===== src/rtl/rv32_mem_arbiter.sv =====
// Two-port (instruction/data) arbiter onto a single req/gnt/rvalid memory bus.
// One outstanding transaction; data port has priority with a bounded starvation streak.

package rv32_mem_pkg;
  typedef struct packed {
    logic        do_request;
    logic [31:0] addr;
    logic        op;      // 1 = write, 0 = read
    logic [31:0] data;
    logic [3:0]  strobe;
  } memory_request_t;
endpackage

// state  | meaning
// IDLE   | pick a winner, latch its request
// REQ    | mem_req held from latched registers until mem_gnt
// WAIT   | waiting for mem_rvalid, capture read data
// RESP   | done pulse for the owner (unless abandoned)
module rv32_mem_arbiter
  import rv32_mem_pkg::*;
#(
  parameter int unsigned DATA_STREAK_MAX = 4
) (
  input  logic            clk,
  input  logic            reset,
  input  memory_request_t instr_request,
  output logic            instr_request_done,
  output logic [31:0]     instr,
  input  memory_request_t data_request,
  output logic            data_request_done,
  output logic [31:0]     data,
  output logic            mem_req,
  output logic            mem_we,
  output logic [31:0]     mem_addr,
  output logic [31:0]     mem_wdata,
  output logic [3:0]      mem_be,
  input  logic            mem_gnt,
  input  logic            mem_rvalid,
  input  logic [31:0]     mem_rdata
);

  typedef enum logic [1:0] {S_IDLE, S_REQ, S_WAIT, S_RESP} state_t;

  localparam logic [3:0] STREAK_MAX = 4'(DATA_STREAK_MAX);

  state_t     state;
  logic       owner_data;
  logic       abandon;
  logic [3:0] streak;

  logic instr_wins;
  logic owner_req;

  // The instruction port is read-only; its write fields are never used.
  logic unused_instr_fields;
  assign unused_instr_fields = ^{instr_request.op, instr_request.data, instr_request.strobe};

  always_comb begin
    instr_wins = 1'b0;
    owner_req  = 1'b0;
    instr_wins = instr_request.do_request &&
                 (!data_request.do_request || streak == STREAK_MAX);
    owner_req  = owner_data ? data_request.do_request : instr_request.do_request;
  end

  always_ff @(posedge clk or posedge reset) begin
    if (reset) begin
      state              <= S_IDLE;
      owner_data         <= 1'b0;
      abandon            <= 1'b0;
      streak             <= 4'd0;
      mem_req            <= 1'b0;
      mem_we             <= 1'b0;
      mem_addr           <= 32'd0;
      mem_wdata          <= 32'd0;
      mem_be             <= 4'd0;
      instr_request_done <= 1'b0;
      data_request_done  <= 1'b0;
      instr              <= 32'd0;
      data               <= 32'd0;
    end else begin
      instr_request_done <= 1'b0;
      data_request_done  <= 1'b0;
      case (state)
        S_IDLE: begin
          if (!instr_request.do_request) streak <= 4'd0;
          if (instr_wins) begin
            owner_data <= 1'b0;
            mem_addr   <= instr_request.addr;
            mem_we     <= 1'b0;
            mem_wdata  <= 32'd0;
            mem_be     <= 4'hF;
            streak     <= 4'd0;
            mem_req    <= 1'b1;
            state      <= S_REQ;
          end else if (data_request.do_request) begin
            owner_data <= 1'b1;
            mem_addr   <= data_request.addr;
            mem_we     <= data_request.op;
            mem_wdata  <= data_request.data;
            mem_be     <= data_request.op ? data_request.strobe : 4'hF;
            if (instr_request.do_request && streak != STREAK_MAX)
              streak <= streak + 4'd1;
            mem_req    <= 1'b1;
            state      <= S_REQ;
          end
        end
        S_REQ: begin
          if (!owner_req) abandon <= 1'b1;
          if (mem_gnt) begin
            mem_req <= 1'b0;
            state   <= S_WAIT;
          end
        end
        S_WAIT: begin
          if (!owner_req) abandon <= 1'b1;
          if (mem_rvalid) begin
            state <= S_RESP;
            // A drop in this same cycle also counts as an abandon.
            if (!abandon && owner_req) begin
              if (owner_data) begin
                data_request_done <= 1'b1;
                if (!mem_we) data <= mem_rdata;
              end else begin
                instr_request_done <= 1'b1;
                instr              <= mem_rdata;
              end
            end
          end
        end
        S_RESP: begin
          abandon <= 1'b0;
          state   <= S_IDLE;
        end
        default: state <= S_IDLE;
      endcase
    end
  end

endmodule

===== config.mk =====
export PLATFORM = asap7
export DESIGN_NAME = rv32_mem_arbiter
export DESIGN_NICKNAME = d
export VERILOG_FILES = /design/src/rtl/rv32_mem_arbiter.sv
export SDC_FILE = /design/constraint.sdc
export NUM_CORES = 1
export LEC_CHECK = 0
export BUFFER_PORTS_ARGS = -buffer_cell BUFx2_ASAP7_75t_R
export CAP_MARGIN = 15
export CORE_UTILIZATION = 40
export CORNER = BC
export DETAILED_ROUTE_END_ITERATION = 10
export PLACE_DENSITY = 0.78
export SLEW_MARGIN = 25
export SYNTH_ARGS = -nofsm -noshare
export SYNTH_HDL_FRONTEND = slang
export SYNTH_SLANG_ARGS = --single-unit

===== constraint.sdc =====
# times in ps, capacitances in fF
create_clock -name clk -period 1170 [get_ports clk]
set_input_delay 351 -clock clk [delete_from_list [all_inputs] [get_ports clk]]
set_output_delay 351 -clock clk [all_outputs]
set_load 2 [all_outputs]

===== asap7_excerpts/config.mk =====
# From asap7/config.mk (excerpt)
# The design's config.mk overrides what is set with ?=.
export DONT_USE_CELLS          = *x1p*_ASAP7* *xp*_ASAP7*
export DONT_USE_CELLS          += SDF* ICG*
export IO_PLACER_H             ?= M4
export IO_PLACER_V             ?= M5
export PLACE_DENSITY ?= 0.60
export MIN_ROUTING_LAYER       ?= M2
export MIN_CLK_ROUTING_LAYER   ?= M4
export MAX_ROUTING_LAYER       ?= M7

===== asap7_excerpts/tech.lef =====
# From asap7/lef/asap7_tech_1x_201209.lef (excerpt)
LAYER M1
  TYPE ROUTING ;
  DIRECTION VERTICAL ;
  PITCH 0.036 ;
  WIDTH 0.018 ;
END M1
LAYER M2
  TYPE ROUTING ;
  DIRECTION HORIZONTAL ;
  WIDTH 0.018 ;
  PITCH 0.045 0.036 ;
END M2
LAYER M3
  TYPE ROUTING ;
  DIRECTION VERTICAL ;
  PITCH 0.036 ;
  WIDTH 0.018 ;
END M3
LAYER M4
  TYPE ROUTING ;
  DIRECTION HORIZONTAL ;
  PITCH 0.048 ;
  WIDTH 0.024 ;
END M4
LAYER M5
  TYPE ROUTING ;
  DIRECTION VERTICAL ;
  PITCH 0.048 ;
  WIDTH 0.024 ;
END M5
LAYER M6
  TYPE ROUTING ;
  DIRECTION HORIZONTAL ;
  PITCH 0.064 ;
  WIDTH 0.032 ;
END M6
LAYER M7
  TYPE ROUTING ;
  DIRECTION VERTICAL ;
  PITCH 0.064 ;
  WIDTH 0.032 ;
  TYPE ROUTING ;
  DIRECTION VERTICAL ;
END M7
# From asap7/lef/asap7sc7p5t_28_R_1x_220121a.lef (excerpt)
SITE asap7sc7p5t
  CLASS CORE ;
  SIZE 0.054 BY 0.270 ;
END asap7sc7p5t

===== asap7_excerpts/setRC.tcl =====
# From asap7/setRC.tcl (excerpt)
# Resistance in kohm and capacitance in fF, per um of wire. Final timing uses extracted values instead.
set_layer_rc -layer M2 -resistance 4.62311E-02 -capacitance 1.84542E-01
set_layer_rc -layer M3 -resistance 3.63251E-02 -capacitance 1.53955E-01
set_layer_rc -layer M4 -resistance 2.03083E-02 -capacitance 1.89434E-01
set_layer_rc -layer M5 -resistance 1.93005E-02 -capacitance 1.71593E-01
set_layer_rc -layer M6 -resistance 1.18619E-02 -capacitance 1.76146E-01
set_layer_rc -layer M7 -resistance 1.25311E-02 -capacitance 1.47030E-01
set_wire_rc -signal -resistance 3.23151E-02 -capacitance 1.73323E-01
set_wire_rc -clock -resistance 5.13971E-02 -capacitance 1.44549E-01

===== asap7_excerpts/cells.lib =====
/* Parts of the Liberty data used for synthesis and timing (excerpt, values as in the source). It
   holds, for a selection of cell families, the type with the most total area after synthesis (run
   1). It also covers part of the worst setup path after synthesis (run 1). Some of that path's arcs
   have their delay table, in full. Further tables are examples, with their first few index points
   only. Units and nominal conditions, the same in each file, are given once. Other cells,
   attributes and tables are omitted. */
/* asap7/lib/NLDM/asap7sc7p5t_INVBUF_RVT_FF_nldm_220122.lib.gz */
library (asap7sc7p5t_INVBUF_RVT_FF_nldm_211120) {
  delay_model : table_lookup;
  capacitive_load_unit (1,ff);
  leakage_power_unit : "1pW";
  time_unit : "1ps";
  voltage_unit : "1V";
  nom_temperature : 0;
  nom_voltage : 0.77;
  operating_conditions (PVT_0P77V_0C) {
    process : 1;
    temperature : 0;
    voltage : 0.77;
  }
  lu_table_template (delay_template_7x7_x1) {
    variable_1 : input_net_transition;
    variable_2 : total_output_net_capacitance;
  }
  power_lut_template (power_template_7x7_x1) {
    variable_1 : input_transition_time;
    variable_2 : total_output_net_capacitance;
  }
  cell (INVx1_ASAP7_75t_R) {
    area : 0.04374;
    leakage_power () {
      value : 32.6162;
    }
    pin (Y) {
      direction : output;
      function : "!A";
      internal_power () {
        related_pin : "A";
        rise_power (power_template_7x7_x1) {
          index_1 ("5, 10");
          index_2 ("0.72, 1.44");
          values ( \
            "0.156114, 0.160783", \
            "0.150311, 0.153121" \
          );
        }
      }
    }
    pin (A) {
      direction : input;
      capacitance : 0.683716;
    }
  }
  cell (INVx2_ASAP7_75t_R) {
    area : 0.05832;
    pin (Y) {
      direction : output;
      function : "!A";
      timing () {
        related_pin : "A";
        timing_sense : negative_unate;
        timing_type : combinational;
        cell_rise (delay_template_7x7_x1) {
          index_1 ("5, 10, 20, 40, 80, 160, 320");
          index_2 ("1.44, 2.88, 5.76, 11.52, 23.04, 46.08, 92.16");
          values ( \
            "4.89116, 6.83512, 10.7036, 18.2808, 33.4802, 63.7118, 124.294", \
            "6.27745, 8.52927, 12.3304, 19.9639, 35.1223, 65.3697, 125.889", \
            "8.25895, 11.2629, 15.8389, 23.4689, 38.5453, 68.7406, 129.233", \
            "10.978, 14.9511, 21.1601, 30.3434, 45.7047, 75.9444, 136.188", \
            "14.7425, 20.1642, 28.4331, 40.8575, 59.4439, 89.9515, 150.031", \
            "20.3441, 27.3995, 38.5863, 55.3843, 80.322, 117.479, 178.268", \
            "28.7247, 38.2065, 52.6754, 75.2637, 109.333, 159.068, 234.122" \
          );
        }
      }
    }
    pin (A) {
      direction : input;
      capacitance : 1.32045;
    }
  }
}
/* asap7/lib/NLDM/asap7sc7p5t_SIMPLE_RVT_FF_nldm_211120.lib.gz */
library (asap7sc7p5t_SIMPLE_RVT_FF_nldm_250407) {
  lu_table_template (delay_template_7x7) {
    variable_1 : input_net_transition;
    variable_2 : total_output_net_capacitance;
  }
  cell (AND4x1_ASAP7_75t_R) {
    area : 0.10206;
    cell_leakage_power : 60.849;
    leakage_power () {
      value : 60.849;
    }
    pin (Y) {
      direction : output;
      function : "(A * B * C * D)";
    }
    pin (A) {
      direction : input;
      capacitance : 0.65759;
    }
    pin (B) {
      direction : input;
      capacitance : 0.613859;
    }
    pin (C) {
      direction : input;
      capacitance : 0.612111;
    }
    pin (D) {
      direction : input;
      capacitance : 0.630056;
    }
  }
  cell (OR5x1_ASAP7_75t_R) {
    area : 0.11664;
    pin (Y) {
      direction : output;
      function : "(A) + (B) + (C) + (D) + (E)";
      timing () {
        related_pin : "E";
        timing_sense : positive_unate;
        timing_type : combinational;
        cell_fall (delay_template_7x7) {
          index_1 ("5, 10, 20, 40, 80, 160, 320");
          index_2 ("0.72, 1.44, 2.88, 5.76, 11.52, 23.04, 46.08");
          values ( \
            "31.5083, 34.6834, 39.835, 48.3359, 63.0679, 90.3514, 143.77", \
            "32.3439, 35.5111, 40.6736, 49.1681, 63.9006, 91.1815, 144.6", \
            "33.7983, 36.968, 42.1233, 50.6051, 65.3382, 92.6386, 146.06", \
            "36.176, 39.3605, 44.5211, 53.0345, 67.7755, 95.0875, 148.482", \
            "39.1863, 42.4702, 47.7857, 56.4203, 71.3412, 98.781, 152.188", \
            "43.464, 46.8916, 52.3713, 61.2829, 76.4368, 104.05, 157.606", \
            "50.9656, 54.6716, 60.5459, 69.905, 85.5438, 113.487, 167.243" \
          );
        }
      }
    }
    pin (A) {
      direction : input;
      capacitance : 0.56734;
    }
    pin (B) {
      direction : input;
      capacitance : 0.522478;
    }
    pin (C) {
      direction : input;
      capacitance : 0.520474;
    }
    pin (D) {
      direction : input;
      capacitance : 0.52088;
    }
    pin (E) {
      direction : input;
      capacitance : 0.561649;
    }
  }
}
/* asap7/lib/NLDM/asap7sc7p5t_SEQ_RVT_FF_nldm_220123.lib */
library (asap7sc7p5t_SEQ_RVT_FF_nldm_220123) {
  power_lut_template (passive_power_template_7x1) {
    variable_1 : input_transition_time;
  }
  cell (DFFASRHQNx1_ASAP7_75t_R) {
    area : 0.37908;
    leakage_power () {
      value : 190.671;
    }
    pin (QN) {
      direction : output;
      function : "IQN";
    }
    pin (CLK) {
      direction : input;
      capacitance : 0.503152;
      internal_power () {
        when : "(!D * !RESETN * !SETN * !QN)";
        rise_power (passive_power_template_7x1) {
          index_1 ("5, 10, 20");
          values ( \
            "0.3345, 0.32966, 0.324972" \
          );
        }
      }
    }
    pin (D) {
      direction : input;
      capacitance : 0.623429;
    }
    pin (RESETN) {
      direction : input;
      capacitance : 0.802909;
    }
    pin (SETN) {
      direction : input;
      capacitance : 1.16446;
    }
    ff (IQN,IQNN) {
      clear : "!SETN";
      clocked_on : "CLK";
      next_state : "!D";
      preset : "!RESETN";
    }
  }
}

After elaboration in Yosys (flattened, before gate mapping)
Index checks and enable logic that the tools add are counted.
{"block": "word_totals", "register_bits": 144, "inputBits": 176, "out_inout_bits": 136, "word_cells": 76}
{"block": "classes", "n_addsub": 1, "eq_ne": 9, "muxes": 34, "n_bitwise": 2, "n_reduce_logical": 17}
{"cell": "32-bit two-way mux", "n": 4}
{"cell": "4-bit two-way mux", "n": 7}
{"cell": "1-bit two-way mux", "n": 16}
{"cell": "2-bit two-way mux", "n": 4}
{"cell": "2-bit one-hot mux with 4 select lines", "n": 1}
{"cell": "2-bit inequality test (second input constant)", "n": 3}
{"cell": "3-bit AND reduction", "n": 2}
{"cell": "2-bit nonzero test", "n": 3}
{"cell": "5-bit AND reduction", "n": 1}
{"cell": "4-bit by 1-bit adder with 4-bit output (second input constant)", "n": 1}
{"cell": "2-bit equality test (second input constant)", "n": 2}
{"cell": "4-bit by 3-bit equality test with 1-bit output (second input constant)", "n": 1}
{"cell": "4-bit by 3-bit inequality test with 1-bit output (second input constant)", "n": 1}
{"cell": "1-bit one-hot mux with 2 select lines", "n": 2}
{"cell": "2-bit AND reduction", "n": 2}
{"cell": "4-bit AND reduction", "n": 1}
{"cell": "1-bit logical AND", "n": 3}
{"cell": "3-bit inequality test (second input constant)", "n": 1}
{"cell": "2-bit by 1-bit equality test with 1-bit output (second input constant)", "n": 1}
{"cell": "1-bit logical NOT", "n": 2}
{"cell": "2-bit logical NOT", "n": 1}
{"cell": "1-bit NOT", "n": 2}
{"cell": "2-bit OR reduction", "n": 1}
{"cell": "1-bit logical OR", "n": 1}

Depth between registers and ports, before layout
Gate-level depths: netlist (run 1).
{"block": "depth", "depth_word": 5, "ltp_mapped": 7, "ltp_nobuf": 4}

Least setup slack after synthesis (run 1)
No wires, ideal clock.
{"block": "synth_path", "path_type": "input -> register", "startpoint": "input instr_request[69] (netlist name)", "endpoint": "register instr[0]", "setup_time_ps": 14.7, "arrival_ps": 455.0, "required_time_ps": 1155.3, "path_slack_ps": 700.4, "path_stages": 5, "path_buffers": 1, "path_cell_list": "NAND2x1 -> OR5x1 -> INVx2 -> BUFx3 -> OA21x2"}
{"block": "synth_via", "elab_chain_len": 3}
{"item": "start: declaration", "line": "26", "source": "input memory_request_t instr_request,"}
{"item": "1-bit two-way mux", "line": "63", "source": "owner_req = owner_data ? data_request.do_request : instr_request.do_request;"}
{"item": "1-bit logical AND", "line": "120", "source": "if (!abandon && owner_req) begin"}
{"item": "4-bit AND reduction (no line)"}
{"item": "end signal: assignment", "line": "126", "source": "instr <= mem_rdata;"}
{"item": "end: declaration", "line": "28", "source": "output logic [31:0] instr,"}
No other way between the ends.
A chain may end at the register's enable or synchronous reset.

Final worst setup path (run 1)
{"block": "layout_path", "startpoint": "input instr_request[69] (netlist name)", "endpoint": "register instr[2]"}
The elaborated chain is that of the path after synthesis.

The excerpt's cells in the synthesized netlist (run 1)
{"cell": "DFFASRHQNx1", "n": 144, "area_um2": 54.588}
{"cell": "INVx1", "n": 178, "area_um2": 7.786}
{"cell": "AND4x1", "n": 66, "area_um2": 6.736}
{"cell": "OR5x1", "n": 3, "area_um2": 0.350}
{"cell": "INVx2", "n": 3, "area_um2": 0.175}
{"cell": "other types (28)", "n": 360, "area_um2": 37.456}
{"cell": "total", "n": 754, "area_um2": 107.090}

Worst setup path after synthesis (run 1), arc by arc
No wires, ideal clock.
{"block": "synth_launch", "path_type": "input -> register", "input_arrival_ps": 351.0}
{"cell": "NAND2x1", "arc": "B->Y", "edges": "rise->fall", "input_transition_ps": 0.0, "load_fF": 0.99, "cell_delay_ps": 4.4, "out_arrival_ps": 355.4}
{"cell": "OR5x1", "arc": "E->Y", "edges": "fall->fall", "input_transition_ps": 9.6, "load_fF": 4.54, "cell_delay_ps": 45.5, "out_arrival_ps": 400.9}
{"cell": "INVx2", "arc": "A->Y", "edges": "fall->rise", "input_transition_ps": 30.5, "load_fF": 4.42, "cell_delay_ps": 16.1, "out_arrival_ps": 417.0}
{"cell": "BUFx3", "arc": "A->Y", "edges": "rise->rise", "input_transition_ps": 20.1, "load_fF": 6.48, "cell_delay_ps": 21.1, "out_arrival_ps": 438.1}
{"cell": "OA21x2", "arc": "A2->Y", "edges": "rise->rise", "input_transition_ps": 16.3, "load_fF": 0.62, "cell_delay_ps": 16.9, "out_arrival_ps": 455.0}
{"block": "synth_path_end", "arrival_ps": 455.0, "required_time_ps": 1155.3, "path_slack_ps": 700.4}

==> results of run 1 <==
## cell usage in the layout, fill, tap and decap left out, types with 2 or more instances in the layout
cell / instances
OR5x1: 3
OA21x2: 37
INVx3: 2
AND2x2: 37
OR2x2: 32
OA211x2: 33
BUFx8: 2
BUFx10: 16
NAND2x1: 37
INVx4: 5
AND3x1: 5
AOI22x1: 5
INVx2: 3
BUFx2: 274
BUFx3: 4
NOR2x1: 4
BUFx16f: 3
DFFASRHQNx1: 144
AOI21x1: 32
OR3x1: 15
AND4x1: 66
TIEHIx1: 144
INVx1: 177
AO21x1: 6
INVx5: 6
OAI22x1: 32
OR3x2: 20
## metal layers
metal | vias to the layer above | wire length [um] | track usage
M1 | 3081 | - | -
M2 | 4391 | 908 | 0.215
M3 | 674 | 1100 | 0.158
M4 | 130 | 447 | 0.0569
M5 | 0 | 133 | 0.0339
M6 | 0 | 0 | 0
M7 | - | 0 | 0
## sequential cells by signal, summed over array words and instances (netlist names)
signal              count
mem_req                 1
mem_addr               32
data                   32
state                   2
mem_we                  1
instr                  32
data_request_done       1
mem_be                  4
streak                  4
abandon                 1
instr_request_done      1
mem_wdata              32
owner_data              1
## worst min path at each step
stage                       from      endpoint  slack [ps]  cells after the start
CTS                    mem_be[3]     mem_be[3]          39                      1
detailed placement     mem_be[0]     mem_be[0]          38                      1
global route           mem_be[3]     mem_be[3]          39                      1
global placement    mem_wdata[4]  mem_wdata[4]          38                      1
finish                 mem_be[1]     mem_be[1]          39                      1
floorplan              mem_be[0]     mem_be[0]          37                      1
## critical path, delay by kind of cell
kind,cells,cell delay (ps)
AOI/OAI and AO/OA,1,30
buffers and inverters,2,137
and+or+nand+nor,2,109
## cells by family (layout without fill, tap and decap cells)
family                 after synthesis  in the layout
buffers and inverters              236            495
AOI/OAI and AO/OA                  150            150
DFF                                144            144
other                                1            144
and+or+nand+nor                    223            223
## where the power goes
group          switching (mW)  internal, mW  leakage (nW)  total, mW
clock                  0.0844        0.0958          4.47      0.180
sequential             0.0502         0.294          16.6      0.344
combinational           0.216         0.201          51.0      0.417
total                   0.351         0.591          72.0      0.941
## layout make-up
cell class	instances	area, um2
clock buffers	19	3.72
clock inverters	13	1.44
fillers	1386	126
inverters	181	7.99
multi-input cells	373	39.1
flip-flops and latches	144	54.6
well taps	120	3.50
tie cells	144	6.30
repair buffers	282	21.5
## stage by stage
| stage | area [um2] | total power [mW] | std cells |
|---|---|---|---|
| after floorplan | 113 | 0.655 | 897 |
| after global placement | 132 | 0.757 | 1240 |
| after detailed placement | 132 | 0.762 | 1240 |
| after CTS | 137 | 0.942 | 1272 |
| after global routing | 138 | 0.975 | 1276 |
| final | 138 | 0.941 | 1276 |
==> flow_metrics.py, run 1 <==
metrics = {
    "status": {
        "status": "finished clean",
    },
    "pwr": {
        "power.density_nw_per_um2": 6810,
        "power_leakage_nw": 72.0,
        "vdd_drop_max_uv": 2060,
    },
    "synth": {
        "ys_seq_elements": 144,
        "seq_area_frac_synth": 0.510,
        "synth_commonest_cells": "INVx1 (178), DFFASRHQNx1 (144), AND4x1 (66)",
        "synth_ff_type": "DFFASRHQNx1",
        "yosysMostFrequentCell": "INVx1",
        "async_flop_share": 1.00,
        "synthCells": 754,
        "ys_warn_count": 1,
        "synth_top_cell_by_area": "DFFASRHQNx1",
        "synth-adder-area-share": 0,
        "synth_xor_area_frac": 0,
        "synthDistinctLibCells": 33,
        "synth-simple-area-share": 0.196,
        "netlist_area_um2": 107,
        "yosys-top-cells-area": "DFFASRHQNx1 (51%), INVx1 (7.3%), AND4x1 (6.3%), OAI22x1 (4.4%), OA211x2 (3.6%)",
        "synth_top_area_frac": 0.510,
        "syn_avg_cell_area_um2": 0.142,
        "synth_compound_area_frac": 0.169,
        "synth_comb_area_leader": "simple AND/OR/NAND/NOR gates",
    },
    "drt": {
        "drtIter0Drc": 210,
        "viasPerCell": 6.49,
        "antenna_left": 0,
        "routed_wl_um": 2590,
        "post-route-drc-count": 0,
        "via_count": 8276,
        "dr.pass1.iters": 4,
        "wl_per_cell_um": 2.03,
    },
    "setup_path": {
        "slowest_stage": "OR5x1",
        "reg2reg_from": "state[0]",
        "critPathMaxStageDelay_ps": 95,
        "cp-start-kind": "input port",
        "r2r_slack_ps": 844,
        "reg2regPathDepth": 4,
        "cp.required_ps": 1213,
        "crit_end": "instr[2]",
        "endpoint_kind": "flip-flop",
        "crit_type": "in -> reg",
        "crit_start": "instr_request[69]",
        "cp_cell_sequence": "BUFx2, NAND2x1, OR5x1, INVx2, OA21x2",
        "rr_endpoint": "instr[2]",
        "critPathMaxFanout": 41,
        "cp.arrival_ps": 662,
    },
    "clocking": {
        "ctsHoldBuffers": 0,
        "postCtsSetupBuffers": 0,
        "ctsHtreeMaxLevel": 4,
        "clk_pin_slew_worst_paths_ps": 12,
        "cts-resized-gates": 0,
        "clock-sinks": 144,
        "cts-root-buf": "BUFx4",
        "numCtsBuffers": 17,
        "clk_latency_ps": 63,
        "cts_buffer_depth": 2,
        "cts_tree": "built",
    },
    "global_routing": {
        "grt_pass1_vias": 7746,
        "grt_overflow": 0,
        "grt_util_all_layers": 0.0925,
        "grt_max_degree": 83,
        "grt_pass1_wl_um": 4080,
    },
    "floorplan": {
        "num_io_pins": 312,
        "die_x_um": 18.4,
        "core_area_um2": 264,
        "dieArea_um2": 337,
        "initial_core_util": 0.405,
        "die_y_um": 18.4,
        "core.rowCount": 60,
    },
    "layout": {
        "finish.utilization": 0.523,
        "area_delta_synth_final_pct": 29.1,
        "antenna_cells": 0,
        "final_layout_size_suffix_gt1_frac": 0.418,
        "nNetsFinal": 1319,
    },
    "timing": {
        "setup_ws_ps": 551,
        "setup_viol_count_final": 0,
        "relSlewSlack": 0.375,
        "finalClockSkew_ps": 4.58,
        "finalHoldViolations": 0,
        "fin_hold_ws_ps": 38.6,
        "fmax_mhz": 1620,
        "final_max_slew_viol_count": 0,
        "tightestPinTransition_ps": 200,
        "fin_crit_ps": 619,
        "fin_setup_tns_ps": 0,
        "grt_setup_unrepaired": "no",
        "finalCritPeriodShare": 0.529,
    },
    "min_path": {
        "hold_path.class": "reg -> reg",
    },
    "place": {
        "place_ws_ps": 487,
        "gp_congestion": 0.543,
        "io_buffers": 274,
        "dpl.hpwl_um": 1830,
    },
    "run": {
        "max_cap_viol_count": 0,
    },
}
No activity file was read; power rests on OpenSTA's default activity.
==> run 2, diff against run 1 <==
--- a/config.mk
+++ b/config.mk
@@ -10,7 +10,7 @@
 export CORE_UTILIZATION = 40
 export CORNER = BC
 export DETAILED_ROUTE_END_ITERATION = 10
-export PLACE_DENSITY = 0.78
+export PLACE_DENSITY = 0.81
 export SLEW_MARGIN = 25
 export SYNTH_ARGS = -nofsm -noshare
 export SYNTH_HDL_FRONTEND = slang
==> constraint.sdc (replaced) <==
# times in ps, capacitances in fF
create_clock -name clk -period 495 [get_ports clk]
set_input_delay 148.5 -clock clk [delete_from_list [all_inputs] [get_ports clk]]
set_output_delay 148.5 -clock clk [all_outputs]
set_load 2 [all_outputs]
==> run 2 against run 1 <==
Clock power rose by 130%. Wire length fell by 0.97%. First-iteration DRC count rose by 25%. Critical endpoint is now mem_addr[25].
==> flow_metrics.py, run 2 (synthesis gave the netlist of run 1 again) <==
metrics = {
    "run": {
        "max_cap_viol_count": 0,
    },
    "pwr": {
        "p_seq_frac": 0.369,
        "p_comb_frac": 0.441,
        "power_mw": 2.20,
        "p_int_mw": 1.39,
        "vdd_drop_max_uv": 5920,
        "power.density_nw_per_um2": 16000,
        "power_leakage_nw": 71.9,
        "p_switching_uw": 818,
        "switching_share": 0.371,
        "clkPwrFrac": 0.190,
    },
    "place": {
        "io_buffers": 274,
        "place_ws_ps": 100,
        "gp_congestion": 0.532,
        "placedCellCount": 1246,
        "dpl.hpwl_um": 1840,
    },
    "setup_path": {
        "critPathMaxFanout": 67,
        "rr_endpoint": "data[0]",
        "cp-start-kind": "input port",
        "crit_type": "in -> reg",
        "crit_end": "mem_addr[25]",
        "r2r_slack_ps": 221,
        "reg2reg_from": "state[1]",
        "cp.arrival_ps": 395,
        "critPathMaxStageDelay_ps": 73,
        "reg2regPathDepth": 5,
        "endpoint_kind": "flip-flop",
        "slowest_stage": "OA21x2",
        "cp.required_ps": 548,
        "crit_start": "instr_request[69]",
        "cp_cell_sequence": "BUFx2, OA21x2, OA211x2, OR3x2",
    },
    "floorplan": {
        "initial_core_util": 0.405,
        "dieArea_um2": 337,
        "die_x_um": 18.4,
        "die_y_um": 18.4,
        "num_io_pins": 312,
        "core_area_um2": 264,
        "core.rowCount": 60,
    },
    "drt": {
        "via_count": 8414,
        "routed_wl_um": 2570,
        "dr.pass1.iters": 4,
        "post-route-drc-count": 0,
        "viasPerCell": 6.59,
        "drtIter0Drc": 263,
        "wl_per_cell_um": 2.01,
        "antenna_left": 0,
    },
    "clocking": {
        "clock-sinks": 144,
        "cts_tree": "built",
        "cts_buffer_depth": 2,
        "cts-resized-gates": 0,
        "clk_pin_slew_worst_paths_ps": 17,
        "ctsHoldBuffers": 0,
        "cts-root-buf": "BUFx4",
        "clk_latency_ps": 62,
        "numCtsBuffers": 17,
        "postCtsSetupBuffers": 0,
        "ctsHtreeMaxLevel": 4,
    },
    "timing": {
        "tightestPinTransition_ps": 185,
        "fin_setup_tns_ps": 0,
        "fin_crit_ps": 342,
        "finalHoldViolations": 0,
        "finalClockSkew_ps": 3.41,
        "final_max_slew_viol_count": 0,
        "fmax_mhz": 2920,
        "fin_hold_ws_ps": 38.5,
        "grt_setup_unrepaired": "no",
        "relSlewSlack": 0.421,
        "setup_viol_count_final": 0,
        "finalCritPeriodShare": 0.691,
        "setup_ws_ps": 153,
    },
    "layout": {
        "area_delta_synth_final_pct": 28.7,
        "final_cell_count_no_fill": 1277,
        "final_layout_size_suffix_gt1_frac": 0.418,
        "nNetsFinal": 1321,
        "layout_common_cells": "BUFx2 (275), INVx1 (177), DFFASRHQNx1 (144), TIEHIx1 (144), AND4x1 (66)",
        "antenna_cells": 0,
        "layout_commonest_cell": "BUFx2",
    },
    "min_path": {
        "hold_path.class": "reg -> reg",
    },
    "global_routing": {
        "grt_pass1_vias": 7657,
        "grt_util_all_layers": 0.0903,
        "grt_overflow": 0,
        "grt_pass1_wl_um": 3990,
        "grt_max_degree": 68,
    },
    "status": {
        "status": "finished clean",
    },
}
## run 2: worst min path at each step
stage	startpoint	to	slack, ps	cells after the start
detailed placement	mem_wdata[10]	mem_wdata[10]	38	1
finish	mem_wdata[10]	mem_wdata[10]	38	1
global placement	mem_wdata[11]	mem_wdata[11]	38	1
CTS	mem_wdata[10]	mem_wdata[10]	39	1
global route	mem_be[2]	mem_be[2]	40	1
floorplan	mem_be[0]	mem_be[0]	37	1
## run 2: power by group through the flow
stage               combinational, mW  sequential [mW]  clock [mW]
detailed placement              0.974            0.822           0
CTS                             0.976            0.814       0.425
global route                     1.02            0.823       0.436
global placement                0.964            0.819           0
floorplan                       0.739            0.808           0
finish                          0.972            0.813       0.419
## run 2: final cells by class
class / instances / area (um2)
fillers: 1312 / 126
repair buffers: 284 / 21.5
well taps: 120 / 3.50
tie cells: 144 / 6.30
inverters: 181 / 7.99
clock inverters: 11 / 0.977
flip-flops and latches: 144 / 54.6
clock buffers: 20 / 3.85
multi-input cells: 373 / 39.1
## run 2: routing by layer
| layer | wire length [um] | vias up | global-route usage |
|---|---|---|---|
| M2 | 922 | 4488 | 0.212 |
| M4 | 414 | 123 | 0.0520 |
| M1 | - | 3084 | - |
| M5 | 112 | 2 | 0.0313 |
| M6 | 0 | 0 | 0 |
| M7 | 0 | - | 0 |
| M3 | 1120 | 717 | 0.157 |
## run 2: worst max-delay path: cells and delay by family
kind	cells	cell delay, ps
buffers and inverters	1	48
AOI/OAI and AO/OA	2	137
and+or+nand+nor	1	24
## run 2: through the flow
stage,area [um2],utilization
after floorplan,113,-
after global placement,132,0.501
after detailed placement,133,0.503
after CTS,138,0.522
after global routing,138,0.522
final,138,0.522
